<file path="src/rtl/seq_det_pkg.sv">
// Shared types for the 1011 serial link: transmitter FSM states and the reference pattern.
package seq_det_pkg;

   typedef enum logic [2:0] {IDLE, SHIFT, GAP, DONE} tx_state_t;

   localparam logic [3:0] PAT_1011 = 4'b1011;

endpackage

</file>
<file path="src/rtl/seq_pattern_tx_if.sv">
// Start/abort request and serial output bundle between a requester and seq_pattern_tx.
interface seq_pattern_tx_if #(
   parameter int PAT_W = 4,
   parameter int CNT_W = 8,
   parameter int GAP_W = 4
) ();

   logic             start_valid;
   logic             start_ready;
   logic             use_default;
   logic [PAT_W-1:0] pat_in;
   logic [CNT_W-1:0] rep_cnt;
   logic [GAP_W-1:0] gap_len;
   logic             abort;
   logic             dout;
   logic             dout_valid;
   logic             busy;
   logic             done;

   modport master (
      output start_valid, use_default, pat_in, rep_cnt, gap_len, abort,
      input  start_ready, dout, dout_valid, busy, done
   );

   modport slave (
      input  start_valid, use_default, pat_in, rep_cnt, gap_len, abort,
      output start_ready, dout, dout_valid, busy, done
   );

endinterface

</file>
<file path="src/rtl/seq_piso.sv">
// Parallel-load, shift-left register; msb presents the bit that will be sent next.
// Load has priority over shift; zero fill on shift.
module seq_piso #(
   parameter int W = 4
) (
   input  logic         clk,
   input  logic         rst_n,
   input  logic         load,
   input  logic         shift,
   input  logic [W-1:0] din,
   output logic         msb
);

   logic [W-1:0] sr;

   always_ff @(posedge clk) begin
      if (!rst_n) begin
         sr <= '0;
      end else if (load) begin
         sr <= din;
      end else if (shift) begin
         sr <= {sr[W-2:0], 1'b0};
      end
   end

   assign msb = sr[W-1];

endmodule

</file>
<file path="src/rtl/seq_pattern_tx.sv">
// Serial pattern transmitter: shifts a PAT_W-bit pattern out MSB-first R times with optional idle gaps.
// First bit one cycle after the start handshake; start_ready only in IDLE with abort low.
module seq_pattern_tx
   import seq_det_pkg::*;
#(
   parameter int               PAT_W   = 4,
   parameter logic [PAT_W-1:0] PATTERN = PAT_1011,
   parameter int               CNT_W   = 8,
   parameter int               GAP_W   = 4
) (
   input logic             clk,
   input logic             rst_n,
   seq_pattern_tx_if.slave bus
);

   localparam int              BI_W     = $clog2(PAT_W);
   localparam logic [BI_W-1:0] BIT_LAST = BI_W'(PAT_W - 1);

   tx_state_t        state;
   logic [PAT_W-1:0] pat_q;
   logic [CNT_W-1:0] rep_q;
   logic [GAP_W-1:0] gap_q;
   logic [GAP_W-1:0] gap_cnt;
   logic [BI_W-1:0]  bit_idx;

   logic             dout_q;
   logic             dout_valid_q;
   logic             busy_q;
   logic             done_q;

   logic             start_ready;
   logic             accept;
   logic [PAT_W-1:0] pat_sel;
   logic [PAT_W-1:0] launch_pat;
   logic             piso_load;
   logic             piso_shift;
   logic             piso_msb;
   logic             more_reps;
   logic             last_bit;

   assign start_ready = (state == IDLE) && !bus.abort;
   assign accept      = bus.start_valid && start_ready;
   assign pat_sel     = bus.use_default ? PATTERN : bus.pat_in;
   assign more_reps   = rep_q > CNT_W'(1);
   assign last_bit    = (bit_idx == '0);

   // The register holds the bits after the one on dout, so a launch loads the pattern shifted by one.
   always_comb begin
      launch_pat = accept ? pat_sel : pat_q;
      piso_load  = 1'b0;
      piso_shift = 1'b0;
      case (state)
         IDLE:  piso_load = accept;
         SHIFT: begin
            if (!bus.abort) begin
               if (!last_bit) begin
                  piso_shift = 1'b1;
               end else if (more_reps && (gap_q == '0)) begin
                  piso_load = 1'b1;
               end
            end
         end
         GAP:     piso_load = !bus.abort && (gap_cnt == GAP_W'(1));
         default: ;
      endcase
   end

   seq_piso #(.W(PAT_W)) u_piso (
      .clk   (clk),
      .rst_n (rst_n),
      .load  (piso_load),
      .shift (piso_shift),
      .din   ({launch_pat[PAT_W-2:0], 1'b0}),
      .msb   (piso_msb)
   );

   always_ff @(posedge clk) begin
      if (!rst_n) begin
         state        <= IDLE;
         pat_q        <= '0;
         rep_q        <= '0;
         gap_q        <= '0;
         gap_cnt      <= '0;
         bit_idx      <= '0;
         dout_q       <= 1'b0;
         dout_valid_q <= 1'b0;
         busy_q       <= 1'b0;
         done_q       <= 1'b0;
      end else if (bus.abort && (state != IDLE)) begin
         state        <= IDLE;
         dout_q       <= 1'b0;
         dout_valid_q <= 1'b0;
         busy_q       <= 1'b0;
         done_q       <= 1'b0;
      end else begin
         case (state)
            IDLE: begin
               done_q <= 1'b0;
               if (accept) begin
                  state        <= SHIFT;
                  pat_q        <= pat_sel;
                  rep_q        <= (bus.rep_cnt == '0) ? CNT_W'(1) : bus.rep_cnt;
                  gap_q        <= bus.gap_len;
                  bit_idx      <= BIT_LAST;
                  dout_q       <= pat_sel[PAT_W-1];
                  dout_valid_q <= 1'b1;
                  busy_q       <= 1'b1;
               end else begin
                  dout_q       <= 1'b0;
                  dout_valid_q <= 1'b0;
                  busy_q       <= 1'b0;
               end
            end
            SHIFT: begin
               if (!last_bit) begin
                  bit_idx <= bit_idx - BI_W'(1);
                  dout_q  <= piso_msb;
               end else if (more_reps) begin
                  rep_q <= rep_q - CNT_W'(1);
                  if (gap_q != '0) begin
                     state        <= GAP;
                     gap_cnt      <= gap_q;
                     dout_q       <= 1'b0;
                     dout_valid_q <= 1'b0;
                  end else begin
                     bit_idx <= BIT_LAST;
                     dout_q  <= pat_q[PAT_W-1];
                  end
               end else begin
                  state        <= DONE;
                  dout_q       <= 1'b0;
                  dout_valid_q <= 1'b0;
                  busy_q       <= 1'b0;
                  done_q       <= 1'b1;
               end
            end
            GAP: begin
               if (gap_cnt == GAP_W'(1)) begin
                  state        <= SHIFT;
                  bit_idx      <= BIT_LAST;
                  dout_q       <= pat_q[PAT_W-1];
                  dout_valid_q <= 1'b1;
               end else begin
                  gap_cnt <= gap_cnt - GAP_W'(1);
               end
            end
            DONE: begin
               state  <= IDLE;
               done_q <= 1'b0;
            end
            default: begin
               state        <= IDLE;
               dout_q       <= 1'b0;
               dout_valid_q <= 1'b0;
               busy_q       <= 1'b0;
               done_q       <= 1'b0;
            end
         endcase
      end
   end

   assign bus.start_ready = start_ready;
   assign bus.dout        = dout_q;
   assign bus.dout_valid  = dout_valid_q;
   assign bus.busy        = busy_q;
   assign bus.done        = done_q;

endmodule

</file>
<file path="src/flat_wrapper.sv">
// flat-port wrapper written by rule: the top's interface ports become plain ports
module seq_pattern_tx_flat import seq_det_pkg::*;
#(
   parameter int               PAT_W   = 4,
   parameter logic [PAT_W-1:0] PATTERN = PAT_1011,
   parameter int               CNT_W   = 8,
   parameter int               GAP_W   = 4
)
  (clk, rst_n, bus_start_valid, bus_use_default, bus_pat_in, bus_rep_cnt, bus_gap_len, bus_abort, bus_start_ready, bus_dout, bus_dout_valid, bus_busy, bus_done);
  seq_pattern_tx_if #(.PAT_W(PAT_W), .CNT_W(CNT_W), .GAP_W(GAP_W)) bus_i ();
  input logic clk;
  input logic rst_n;
  input wire logic [$bits(bus_i.start_valid)-1:0] bus_start_valid;
  input wire logic [$bits(bus_i.use_default)-1:0] bus_use_default;
  input wire logic [$bits(bus_i.pat_in)-1:0] bus_pat_in;
  input wire logic [$bits(bus_i.rep_cnt)-1:0] bus_rep_cnt;
  input wire logic [$bits(bus_i.gap_len)-1:0] bus_gap_len;
  input wire logic [$bits(bus_i.abort)-1:0] bus_abort;
  output wire logic [$bits(bus_i.start_ready)-1:0] bus_start_ready;
  output wire logic [$bits(bus_i.dout)-1:0] bus_dout;
  output wire logic [$bits(bus_i.dout_valid)-1:0] bus_dout_valid;
  output wire logic [$bits(bus_i.busy)-1:0] bus_busy;
  output wire logic [$bits(bus_i.done)-1:0] bus_done;
  assign bus_i.start_valid = bus_start_valid;
  assign bus_i.use_default = bus_use_default;
  assign bus_i.pat_in = bus_pat_in;
  assign bus_i.rep_cnt = bus_rep_cnt;
  assign bus_i.gap_len = bus_gap_len;
  assign bus_i.abort = bus_abort;
  assign bus_start_ready = bus_i.start_ready;
  assign bus_dout = bus_i.dout;
  assign bus_dout_valid = bus_i.dout_valid;
  assign bus_busy = bus_i.busy;
  assign bus_done = bus_i.done;
  seq_pattern_tx #(.PAT_W(PAT_W), .PATTERN(PATTERN), .CNT_W(CNT_W), .GAP_W(GAP_W)) u_core (.clk(clk), .rst_n(rst_n), .bus(bus_i));
endmodule
</file>
<file path="config.mk">
export PLATFORM = asap7
export DESIGN_NAME = seq_pattern_tx_flat
export DESIGN_NICKNAME = d
export VERILOG_FILES = /design/src/rtl/seq_det_pkg.sv /design/src/rtl/seq_pattern_tx_if.sv /design/src/rtl/seq_piso.sv /design/src/rtl/seq_pattern_tx.sv /design/src/flat_wrapper.sv
export SDC_FILE = /design/constraint.sdc
export NUM_CORES = 1
export LEC_CHECK = 0
export BUFFER_PORTS_ARGS = -buffer_cell BUFx3_ASAP7_75t_R
export CAP_MARGIN = 20
export CORE_MARGIN = 0.5
export CORE_UTILIZATION = 35
export CORNER = BC
export DETAILED_ROUTE_END_ITERATION = 16
export GPL_ROUTABILITY_DRIVEN = 0
export PLACE_DENSITY = 0.53
export SETUP_SLACK_MARGIN = 10.0
export SKIP_CTS_REPAIR_TIMING = 1
export SYNTH_ARGS = -nofsm -noshare
export SYNTH_HDL_FRONTEND = slang
export SYNTH_SLANG_ARGS = --single-unit
</file>
<file path="constraint.sdc">
# times in ps, capacitances in fF
create_clock -name clk -period 190 [get_ports clk]
set_input_delay 9.5 -clock clk [delete_from_list [all_inputs] [get_ports clk]]
set_output_delay 9.5 -clock clk [all_outputs]
set_load 10 [all_outputs]
</file>
Yosys cells after proc, flatten, opt, wreduce, memory -nomap -nowiden
Index checks and enable logic that the tools add are counted.

word-level totals
  output and inout port bits = 5
  register bits after elaboration = 32
  input port bits = 21

cells by class
  add/subtract/negate cells = 3
  bitwise gates (word level) = 5
  multiplexer cells = 51
  order comparisons = 1
  eq/ne operators = 14
  reductions and logical operators = 28

operators with widths
  cell                 count
  $mux 8               4
  $mux 4               7
  $mux 1               20
  $mux 3               6
  $pmux 8 s2           1
  $reduce_and 6->1     2
  $mux 2               5
  $ne 2x1->1 const B   5
  $pmux 3 s3           1
  $reduce_and 3->1     3
  $gt 8x1->1 const B   1
  $logic_not 8->1      1
  $pmux 1 s4           2
  $pmux 4 s2           1
  $reduce_and 4->1     2
  $sub 8x1->8 const B  1
  $eq 3x2->1 const B   2
  $ne 3x3->1 const B   2
  $pmux 1 s3           2
  $pmux 2 s3           1
  $reduce_bool 2->1    3
  $reduce_bool 3->1    2
  $logic_and 1x1->1    5
  $not 1->1            5
  other kinds (15)     18

Logic depth before layout (Yosys ltp)
Gate-level depths: netlist of the first run.

  depth after elaboration = 7
  gate-level depth with buffers = 8
  gate-level depth less buffers = 5

By module
A second synthesis of the first run with hierarchy kept.

second synthesis, totals
  cells, all modules = 236
  area, all modules = 28.591 um^2

by module, submodules not included
  module          instances  seq. area each (um^2)  area each (um^2)  cells an instance
  seq_pattern_tx  1          8.165                  25.602            211
  seq_piso        1          1.166                  2.989             25

Least setup slack after synthesis of the first run
Ideal clock, no wire load.

  path type = register to register
  start = register u_core.rep_q[4]
  end = register u_core.rep_q[5]
  path slack = -9.8 ps
  data arrival time = 184.6 ps
  cell stages (with the launch flop) = 7
  data required time = 174.8 ps
  period minus slack after synthesis = 199.8 ps
  path buffers = 1
  setup time = 15.2 ps
  cell sequence = DFFHQNx1 -> AND4x2 -> AND2x4 -> AOI211x1 -> BUFx6f -> NAND2x1 -> OA211x2

between the ends
  word-level cells in the longest chain between the ends = 4
  elaborated cells on any way between the ends = 7
  classes of those cells = add/sub (1); order compare (1); eq/ne (1); mux (3); reduce/logical (1)

ends and longest elaborated chain
  element                   line                   RTL
  start: declaration        seq_pattern_tx.sv:21   logic [CNT_W-1:0] rep_q;
  start signal: assignment  seq_pattern_tx.sv:102  rep_q <= (bus.rep_cnt == '0) ? CNT_W'(1) : bus.rep_cnt;
  start signal: assignment  seq_pattern_tx.sv:119  rep_q <= rep_q - CNT_W'(1);
  $sub 8x1->8               seq_pattern_tx.sv:119
  $mux 8                    seq_pattern_tx.sv:118  end else if (more_reps) begin
  $mux 8                    seq_pattern_tx.sv:115  if (!last_bit) begin
  $pmux 8 s2                seq_pattern_tx.sv:96   case (state)

Several ways; a longest one is shown, not always the timed one. The select of a mux whose other input is x is not followed.
A chain may end at the register's enable or synchronous reset.

Worst setup path after layout of the first run
  start = register u_core.state[0]
  end = register u_core.rep_q[0]

between the ends
  word-level cells in the longest chain between the ends = 5
  elaborated cells on any way between the ends = 13
  classes of those cells = eq/ne (4); mux (1); bitwise (1); reduce/logical (7)

ends and longest elaborated chain
  element                     line                                        RTL
  start: declaration          seq_pattern_tx.sv:19                        tx_state_t state;
  start signal: assignment    seq_pattern_tx.sv:79                        state <= IDLE;
  start signal: assignment    seq_pattern_tx.sv:90                        state <= IDLE;
  start signal: assignment    seq_pattern_tx.sv:100                       state <= SHIFT;
  $logic_not 3->1             seq_pattern_tx.sv:41, seq_pattern_tx.sv:96
  $logic_and 1x1->1           seq_pattern_tx.sv:41                        assign start_ready = (state == IDLE) && !bus.abort;
  $logic_and 1x1->1           seq_pattern_tx.sv:42                        assign accept = bus.start_valid && start_ready;
  $ne 2x1->1 (no line)        n/a
  $reduce_and 5->1 (no line)  n/a

Several ways; a longest one is shown, not always the timed one.

==> results of run 1 <==
## flip-flops by register name, indices dropped and copies added, names as in the netlist
name	flops
u_core.bit_idx	2
u_core.bus.busy	1
u_core.bus.done	1
u_core.bus.dout	1
u_core.bus.dout_valid	1
u_core.gap_cnt	4
u_core.gap_q	4
u_core.pat_q	4
u_core.rep_q	8
u_core.state	2
u_core.u_piso.sr	3
## path summary, 6_finish.rpt
path / start / to / slack, ps
hold / removal: rst_n / u_core.gap_cnt[0]$_SDFFE_PN0P_ / 1
setup reg to reg: u_core.state[0]$_SDFFE_PP0P_ / u_core.rep_q[0]$_SDFFE_PN0P_ / 13
setup / recovery: u_core.state[0]$_SDFFE_PP0P_ / u_core.rep_q[0]$_SDFFE_PN0P_ / 13
hold reg to reg: u_core.bus.dout_valid$_SDFFE_PP0P_ / u_core.bus.dout_valid$_SDFFE_PP0P_ / 46
## per-layer routing
layer / vias up / wire, um
M7: - / 0
M6: 0 / 0
M5: 0 / 10
M4: 13 / 37
M3: 113 / 297
M2: 1283 / 270
M1: 977 / -
## worst max-delay path, stage by stage (launching register included)
cell and delay (ps):
DFFHQNx1 48, BUFx6f 22, NAND2x1 11, OA21x2 18
AOI211x1 12, BUFx6f 22, OA211x2 27, OA21x2 17
## area by class of cell
type                       count  area, um2
clock buffer                   6     0.4374
multi-input combinational    163      17.18
inverter                      21     0.9477
tap                           66      1.925
sequential                    31      9.054
timing repair buffer          76      6.955
fill                         426      43.38
## Yosys cell counts (8+ instances only)
library cell,n
AO21x1,16
AND3x1,9
NAND2x1,14
AND4x1,11
INVx1,19
AND2x2,8
OR3x1,14
BUFx2,8
OA21x2,12
AOI21x1,8
AO32x1,9
OA211x2,15
DFFHQNx1,31
NOR2x1,15
## power groups by stage
stage | Sequential, W | Clock (W) | Combinational, W
after floorplan | 0.000387 | 0 | 0.000663
after global placement | 0.000387 | 0 | 0.000847
after detailed placement | 0.000387 | 0 | 0.000844
after CTS | 0.000376 | 0.000126 | 0.000846
after global routing | 0.000378 | 0.000132 | 0.000955
final | 0.000374 | 0.000124 | 0.000920
## layout by cell type, fill, tap and decap left out, types with 9 or more instances in the layout
| cell type | count |
|---|---|
| OA211x2 | 15 |
| BUFx3 | 66 |
| OA21x2 | 12 |
| AND3x1 | 9 |
| AO21x1 | 16 |
| AND4x1 | 10 |
| OR3x1 | 14 |
| BUFx2 | 9 |
| NOR2x1 | 15 |
| INVx1 | 19 |
| DFFHQNx1 | 30 |
| NAND2x1 | 13 |
## per-stage QoR
stage	total power [W]	worst slack, ps	utilization	hold slack, ps
6_report	0.001419	12.92	0.4569	1.046
5_1_grt	0.001465	8.292	0.4569	0.2288
4_1_cts	0.001348	7.846	0.4392	-10.26
3_5_place_dp	0.001231	4.171	0.4337	31.17
3_3_place_gp	0.001234	5.299	0.4337	31.01
2_1_floorplan	0.001050	-4.885	-	20.58
## logic make-up after synthesis
family                 after synthesis
DFF                                 31
buffers and inverters               37
AOI/OAI and AO/OA                   79
and+or+nand+nor                     84
==> impl_metrics.csv, run 1 <==
group,metric,value,unit
cts,clk_path_buf_depth,2,
setup_path,critPathMaxFanout,10,
logic_synthesis,synthSimpleGateAreaFrac,0.2754,
sta,rsz0062_at_grt,"yes",
drt,drt-pass1-iter-count,4,
power_and_ir_drop,peakVddDrop,0.006855,V
power_and_ir_drop,switching_share,0.4054,
sta,setup_viol,0,
cts,clockRootBuffer,"BUFx2",
drt,routedWlPerCell,1.697,um
sta,finalCritPeriodShare,0.9320,
logic_synthesis,yosysWarnings,1,
floorplanning,ioPinCount,26,
sta,worst_slew_pin_slew,47.49,ps
logic_synthesis,ys_ff_latch,31,
floorplanning,core_area,79.87,um2
finish,syn_to_final_growth,27.64,%
place,dpl-instance-area,34.64,um2
power_and_ir_drop,p_leak,25.20,nW
finish,fin_nets,319,
floorplanning,die_w,10.04,um
setup_path,worst_setup_path_start_kind,"flop",
floorplanning,rows,33,
drt,dr_total_vias,2386,
logic_synthesis,synth_comb_area_leader,"compound AO/OA/AOI/OAI gates",
global_routing,m2_usage,0.1855,
global_routing,grt_pass1_wl,981,um
logic_synthesis,synth_largest_area_cell,"DFFHQNx1",
sta,slew-limit-headroom,0.8516,
sta,hold_viol,0,
logic_synthesis,synthFlopType,"DFFHQNx1",
logic_synthesis,synth_nets,252,
setup_path,cp.arrival,215,ps
logic_synthesis,synth_top_cell_area_share,0.3162,
power_and_ir_drop,p_switching,0.0005752,W
sta,period_minus_slack,177.1,ps
logic_synthesis,synthXorXnorAreaFrac,0,
global_routing,grt.overflow.total,0,
hold_path,hold-path-cell-count,2,
finish,fin_area,36.49,um2
power_and_ir_drop,power_frac_seq,0.264,
logic_synthesis,ys_async_sr_fraction,0,
power_and_ir_drop,power.share.clock,0.088,
cts,clock-sinks,31,
logic_synthesis,synthTopCellsByArea,"DFFHQNx1 (32%), OA211x2 (6.1%), AO21x1 (4.9%), NOR2x1 (4.6%), NAND2x1 (4.3%)",
logic_synthesis,synth_compound_area_frac,0.3223,
cts,cts_tree,"done",
sta,tns,0,ps
logic_synthesis,synth_area_per_cell,0.1238,um2
sta,final_max_slew_viol_count,0,
global_routing,grt_usage,0.07693,
finish,n_antenna_cell,0,
logic_synthesis,synth-seq-area-share,0.3162,
drt,vias_per_cell,6.573,
global_routing,grt-busiest-layer,"M2",
drt,first_iter_violations,82,
power_and_ir_drop,p_int,0.0008435,W
sta,fmax,5647,MHz
drt,ant_nets,0,
hold_path,hp-class,"in2reg",
cts,htreeDepth,2,
cts,clkLatencyLatePin,37,ps
floorplanning,fp.dieArea,100.8,um2
setup_path,criticalPathCategory,"reg2reg",
logic_synthesis,synthCells,231,
cts,path_clk_slew,21,ps
flow_run,max-cap-violations,0,
drt,drc,0,
status,status,"complete, no violations",
sta,fin_skew,3.146,ps
logic_synthesis,synthAdderAreaFrac,0,
floorplanning,initial_core_util,0.3580,
global_routing,grt_pass1_vias,2123,
power_and_ir_drop,power_density,38880,nW/um2
logic_synthesis,synth_cell_type_count,35,
drt,drt_wl_total,616,um
global_routing,grt_max_degree,28,
global_routing,grtUsagem3,0.1506,
logic_synthesis,synth_area,28.59,um2
finish,drive_gt1_frac,0.4613,
setup_path,endpoint_kind,"flop",
setup_path,r2r_cells,7,
place,hpwl,464.6,um
power_and_ir_drop,power_frac_comb,0.649,
global_routing,grtUsagem4,0.01923,
place,dp.cells,342,
finish,fin_cells,363,
floorplanning,die_h,10.04,um
place,portBuffers,25,
cts,cts_buffers,5,
setup_path,worstPathRequired,227,ps
Power figures use the tool's default switching activity.
==> run 2, diff against run 1 <==
--- a/config.mk
+++ b/config.mk
@@ -5,6 +5,7 @@
 export SDC_FILE = /design/constraint.sdc
 export NUM_CORES = 1
 export LEC_CHECK = 0
+export ABC_AREA = 1
 export BUFFER_PORTS_ARGS = -buffer_cell BUFx3_ASAP7_75t_R
 export CAP_MARGIN = 20
 export CORE_MARGIN = 0.5
==> run 2 against run 1 <==
  * The run now ends with negative hold slack unresolved
  * Non-clock buffer count shrank 4
  * Register-to-register slack lost 4 ps
  * Clock skew grew 0.20 ps
  * Worst setup slack lost 3.9 ps
  * Sequential share of layout area shrank 1.3 points
  * Synthesized cell count grew 6.5%
  * First-iteration DRC count shrank 68%
  * Highest routed layer unchanged
==> impl_metrics.csv, run 2 <==
group,metric,value,unit
drt,routedWlPerCell,1.465,um
logic_synthesis,synth_nets,267,
power_and_ir_drop,power_density,42190,nW/um2
finish,register_area,9.054,um2
setup_path,cp.buffers_inverters,3,
drt,dr_total_vias,2223,
logic_synthesis,synth_largest_area_cell,"DFFHQNx1",
place,hpwl,448.9,um
setup_path,endpoint_kind,"flop",
finish,layout_common_cells,"BUFx3 (55), DFFHQNx1 (30), NAND2x1 (28)",
drt,drt-pass1-iter-count,2,
finish,multi_input_area,18.79,um2
status,violations,"negative hold slack",
logic_synthesis,synth_comb_area_leader,"compound AO/OA/AOI/OAI gates",
place,portBuffers,25,
setup_path,worst_setup_path_start_kind,"flop",
floorplanning,core_area,84.27,um2
finish,fill_cells,446,
sta,period_minus_slack,180.9,ps
logic_synthesis,ys_async_sr_fraction,0,
logic_synthesis,synth_area,30.08,um2
cts,path_clk_slew,23,ps
finish,top_register,"u_core.rep_q",
cts,clockRootBuffer,"BUFx2",
finish,syn_to_final_growth,28.06,%
power_and_ir_drop,p_leak,25.60,nW
finish,n_antenna_cell,0,
global_routing,grt_usage,0.06936,
sta,hold_ws,-0.005246,ps
cts,cts_buffers,5,
power_and_ir_drop,power_frac_comb,0.641,
logic_synthesis,synthAdderAreaFrac,0,
power_and_ir_drop,power.share.clock,0.095,
setup_path,crit_slowest_cell,"DFFHQNx2",
drt,ant_nets,0,
sta,worst_slew_pin_slew,78.10,ps
flow_run,max-cap-violations,0,
floorplanning,ioPinCount,26,
floorplanning,initial_core_util,0.3569,
logic_synthesis,yosysMostFrequentCell,"DFFHQNx1",
sta,final_max_slew_viol_count,0,
global_routing,grt_pass1_vias,2091,
cts,clock-sinks,31,
logic_synthesis,ys_top_cells_by_count,"DFFHQNx1 (31), NAND2x1 (30), INVx1 (27)",
logic_synthesis,yosysWarnings,1,
sta,hold_viol,1,
sta,fin_skew,3.346,ps
sta,setup_viol,0,
logic_synthesis,synthSimpleGateAreaFrac,0.2841,
floorplanning,fp.dieArea,105.5,um2
sta,slew-limit-headroom,0.7559,
power_and_ir_drop,power,0.001625,W
logic_synthesis,synth_cell_type_count,34,
logic_synthesis,synthFlopType,"DFFHQNx1",
global_routing,grt_max_degree,13,
sta,fin_ws,9.057,ps
sta,fmax,5527,MHz
power_and_ir_drop,peakVddDrop,0.008109,V
finish,drive_gt1_frac,0.4545,
sta,finalCritPeriodShare,0.9523,
cts,cts_tree,"done",
logic_synthesis,synth_compound_area_frac,0.3078,
setup_path,cp_top_family,"flip-flops",
power_and_ir_drop,p_int,0.0009125,W
logic_synthesis,synthCells,246,
cts,clk_path_buf_depth,2,
drt,first_iter_violations,26,
setup_path,worst_path_largest_cell_delay,51,ps
global_routing,grt.overflow.total,0,
logic_synthesis,synth_area_per_cell,0.1223,um2
drt,drc,0,
setup_path,reg2reg_slack,9,ps
finish,fin_nets,339,
hold_path,hp-class,"in2reg",
floorplanning,die_w,10.27,um
power_and_ir_drop,power_frac_seq,0.263,
power_and_ir_drop,switching_share,0.4385,
logic_synthesis,synthXorXnorAreaFrac,0.02666,
finish,largest_reg_flops,8,
logic_synthesis,synthTopCellsByArea,"DFFHQNx1 (30%), NAND2x1 (8.7%), AOI21x1 (6.6%), AO21x1 (6.4%), NOR2x1 (5.2%)",
sta,rsz0062_at_grt,"yes",
logic_synthesis,synth_top_cell_area_share,0.3005,
logic_synthesis,ys_ff_latch,31,
sta,tns,0,ps
cts,htreeDepth,2,
finish,final_common_cell,"BUFx3",
drt,vias_per_cell,5.744,
status,status,"complete, but fails checks",
floorplanning,rows,34,
place,place_ws,2.094,ps
power_and_ir_drop,p_switching,0.0007128,W
drt,drt_wl_total,567,um
global_routing,grt_pass1_wl,946,um
floorplanning,die_h,10.27,um
setup_path,cp.arrival,210,ps
logic_synthesis,synth-seq-area-share,0.3005,
setup_path,criticalPathCategory,"reg2reg",
setup_path,crit_chain,"INVx3 -> NOR2x2 -> INVx3 -> NOR2x2 -> INVx2 -> OAI21x1 -> AOI21x1 -> NOR2x1 -> AOI211x1",
setup_path,worstPathRequired,219,ps
setup_path,critPathMaxFanout,7,
cts,clkLatencyLatePin,38,ps
run 2: cell types whose count changed in the layout (fill, tap and decap cells not counted), sizes merged, moves of 3 or more:
cell,previous run,this run
AND3,10,4
AND4,12,0
AO21,17,26
AO32,12,0
AOI21,8,17
INV,21,36
NAND2,15,32
NAND3,1,6
NOR2,15,25
OA211,15,6
OAI21,4,11
OR3,15,1
XOR2,0,3
run 2: final timing paths:
kind,startpoint,end,cells after the start
setup / recovery,u_core.state[0]$_SDFFE_PP0P_,u_core.u_piso.sr[2]$_SDFFE_PN0P_,9
hold / removal,bus_rep_cnt[7],u_core.rep_q[7]$_SDFFE_PN0P_,5
setup reg to reg,u_core.state[0]$_SDFFE_PP0P_,u_core.u_piso.sr[2]$_SDFFE_PN0P_,9
hold reg to reg,u_core.bus.dout_valid$_SDFFE_PP0P_,u_core.bus.dout_valid$_SDFFE_PP0P_,1
run 2: final cells by class:
cell class | instances | area share
Multi-Input combinational cell | 172 | 0.4879
Inverter | 36 | 0.04731
Timing Repair Buffer | 72 | 0.1609
Tap cell | 68 | 0.05148
Sequential cell | 31 | 0.2350
Clock buffer | 8 | 0.01741
run 2: power by group through the flow:
stage          registers [W]  logic, W  clock network, W
4_1_cts             0.000429  0.000998          0.000157
3_3_place_gp        0.000440  0.000996                 0
6_report            0.000428   0.00104          0.000155
2_1_floorplan       0.000455  0.000793                 0
3_5_place_dp        0.000440  0.000994                 0
5_1_grt             0.000433   0.00109          0.000164
run 2: per-stage QoR:
step	util	area, um2	hold slack (ps)	cells
global placement	0.4263	35.93	31.06	357
detailed placement	0.4263	35.93	31.35	357
CTS	0.4343	36.60	-11.23	365
global route	0.4571	38.52	0.02519	387
finish	0.4571	38.52	-0.005246	387
floorplan	-	30.09	20.58	246
run 2: kinds of logic (layout without fill, tap and decap cells):
group / count (synthesis) / in the layout
AND/OR/NAND/NOR: 84 / 84
flip-flops: 31 / 31
XOR/XNOR: 5 / 5
buffers and inverters: 43 / 116
AO/OA/AOI/OAI: 83 / 83
run 2: per-layer routing:
| layer | routed length, um | track usage | vias up |
|---|---|---|---|
| M3 | 287 | 0.1397 | 68 |
| M1 | - | - | 954 |
| M7 | 0 | 0 | - |
| M5 | 11 | 0.01479 | 0 |
| M6 | 0 | 0 | 0 |
| M2 | 245 | 0.1611 | 1185 |
| M4 | 23 | 0.02063 | 16 |
run 2: worst reg2reg max path, stage delays in order (launching register included):
cell	delay, ps
DFFHQNx2	51
INVx3	14
NOR2x2	16
INVx3	10
NOR2x2	10
INVx2	7
OAI21x1	9
AOI21x1	28
NOR2x1	15
AOI211x1	12
==> run 3, diff against run 2 <==
--- a/config.mk
+++ b/config.mk
@@ -13,6 +13,7 @@
 export CORNER = BC
 export DETAILED_ROUTE_END_ITERATION = 16
 export GPL_ROUTABILITY_DRIVEN = 0
+export HOLD_SLACK_MARGIN = 10.0
 export PLACE_DENSITY = 0.53
 export SETUP_SLACK_MARGIN = 10.0
 export SKIP_CTS_REPAIR_TIMING = 1
==> run 3 against run 2 <==
  * The run now ends clean
  * Count of clock-buffer cells in the layout did not move
  * Critical path type unchanged
  * Critical path depth fell by 2
  * Largest cell class unchanged
  * Via count rose by 2.5%
  * Utilization rose by 1.5 points
  * Routed wire length rose by 3.7%
==> impl_metrics.csv, run 3 (synthesis results as in run 2) <==
group,metric,value,unit
finish,fin_cells,404,
drt,drc,0,
drt,drt_wl_total,588,um
cts,clkLatencyLatePin,38,ps
floorplanning,die_w,10.27,um
hold_path,hp-class,"in2reg",
sta,fmax,5528,MHz
floorplanning,core_area,84.27,um2
place,dp.cells,357,
setup_path,worst_path_largest_cell_delay,42,ps
hold_path,hold_end,"u_core.bit_idx[0]$_SDFFE_PN0P_",
floorplanning,rows,34,
finish,top_register,"u_core.rep_q",
setup_path,worstPathRequired,220,ps
sta,finalCritPeriodShare,0.9521,
cts,path_clk_slew,23,ps
power_and_ir_drop,peakVddDrop,0.008596,V
sta,setup_viol,0,
cts,clk_path_buf_depth,2,
drt,wl_m2,245,um
drt,dr_total_vias,2279,
finish,drive_gt1_frac,0.4821,
sta,worst_slew_pin_slew,79.10,ps
floorplanning,fp.dieArea,105.5,um2
drt,route.m3.wl,305,um
setup_path,critPathMaxFanout,12,
cts,clock-sinks,31,
setup_path,criticalPathCategory,"reg2reg",
sta,hold_viol,0,
sta,final_max_slew_viol_count,0,
hold_path,hold-path-cell-count,5,
drt,vias_per_cell,5.641,
floorplanning,die_h,10.27,um
status,status,"complete, no violations",
power_and_ir_drop,power,0.001641,W
cts,cts_buffers,5,
place,dpl-instance-area,35.93,um2
sta,slew-limit-headroom,0.7528,
finish,layout_common_cells,"BUFx3 (55), BUFx2 (38), DFFHQNx1 (30)",
place,hpwl,448.9,um
drt,ant_nets,0,
cts,cts_tree,"done",
global_routing,grt_pass1_wl,946,um
drt,first_iter_violations,19,
drt,routedWlPerCell,1.455,um
floorplanning,initial_core_util,0.3569,
place,portBuffers,25,
finish,n_antenna_cell,0,
finish,fin_area,39.76,um2
finish,fin_nets,356,
finish,syn_to_final_growth,32.18,%
cts,clockRootBuffer,"BUFx2",
setup_path,worst_setup_path_start_kind,"flop",
global_routing,grt_max_degree,13,
setup_path,endpoint_kind,"flop",
cts,htreeDepth,2,
global_routing,grt_pass1_vias,2091,
sta,fin_skew,3.185,ps
setup_path,crit_slowest_cell,"DFFHQNx1",
power_and_ir_drop,p_leak,26.42,nW
finish,finish.utilization,0.4718,
setup_path,reg2reg_slack,9,ps
setup_path,crit_chain,"BUFx6f -> AND3x4 -> NAND2x2 -> BUFx3 -> OA211x2 -> OA21x2 -> NOR2x1",
power_and_ir_drop,power_density,41270,nW/um2
setup_path,cp.arrival,211,ps
global_routing,grt.overflow.total,0,
sta,tns,0,ps
setup_path,r2r_start,"u_core.state[1]$_SDFFE_PP0P_",
setup_path,rr_endpoint,"u_core.state[0]$_SDFFE_PP0P_",
drt,drt-pass1-iter-count,2,
drt,dr_wl_m4,24,um
floorplanning,ioPinCount,26,
sta,rsz0062_at_grt,"yes",
sta,period_minus_slack,180.9,ps
hold_path,min_from,"bus_abort",
global_routing,grt_usage,0.06936,
finish,final_common_cell,"BUFx3",
flow_run,max-cap-violations,0,
finish,largest_reg_flops,8,
setup_path,r2r_cells,7,
[run 3: cell count changes in the layout (fill, tap and decap cells not counted)]
| cell | before | now |
|---|---|---|
| BUFx2 | 21 | 38 |
[run 3: worst max-delay path, delay by kind of cell (launching register included)]
kind / cells / cell delay (ps)
compound gates: 2 / 48
buf+inv: 2 / 42
flops: 1 / 42
simple gates: 3 / 40
[run 3: how the worst max path moves through the flow]
stage | start | endpoint | cells after the start
6_report | u_core.state[1]$_SDFFE_PP0P_ | u_core.state[0]$_SDFFE_PP0P_ | 7
5_1_grt | u_core.state[0]$_SDFFE_PP0P_ | u_core.u_piso.sr[2]$_SDFFE_PN0P_ | 9
4_1_cts | u_core.state[0]$_SDFFE_PP0P_ | u_core.gap_cnt[0]$_SDFFE_PN0P_ | 9
3_5_place_dp | u_core.state[0]$_SDFFE_PP0P_ | u_core.gap_cnt[0]$_SDFFE_PN0P_ | 9
3_3_place_gp | u_core.rep_q[4]$_SDFFE_PN0P_ | u_core.u_piso.sr[3]$_SDFFE_PN0P_ | 8
2_1_floorplan | u_core.state[1]$_SDFFE_PP0P_ | u_core.rep_q[1]$_SDFFE_PN0P_ | 8
[run 3: area by class of cell]
class | instances | area [um2]
fill | 454 | 44.51
multi-input combinational | 172 | 18.79
sequential | 31 | 9.054
timing repair buffer | 89 | 7.436
tap | 68 | 1.983
inverter | 36 | 1.823
clock buffer | 8 | 0.6707
[run 3: where the power goes]
part	switching [W]	total [W]	internal, W
clock	0.0000881	0.000155	0.0000672
sequential	0.0000526	0.000428	0.000375
combinational	0.000576	0.00106	0.000481
[run 3: per-layer routing]
layer,global-route usage,vias to the layer above,part of all wire
M7,0,-,0
M6,0,0,0
M5,0.01479,0,0.022
M4,0.02063,16,0.041
M3,0.1397,78,0.52
M2,0.1611,1197,0.42
M1,-,988,-
[run 3: stage by stage]
| stage | worst slack, ps | hold slack (ps) |
|---|---|---|
| after floorplan | -2.277 | 20.58 |
| after global placement | 3.862 | 31.06 |
| after CTS | 1.991 | -11.23 |
| after detailed placement | 2.094 | 31.35 |
| after global routing | 0.5960 | 10.86 |
| final | 9.094 | 10.78 |
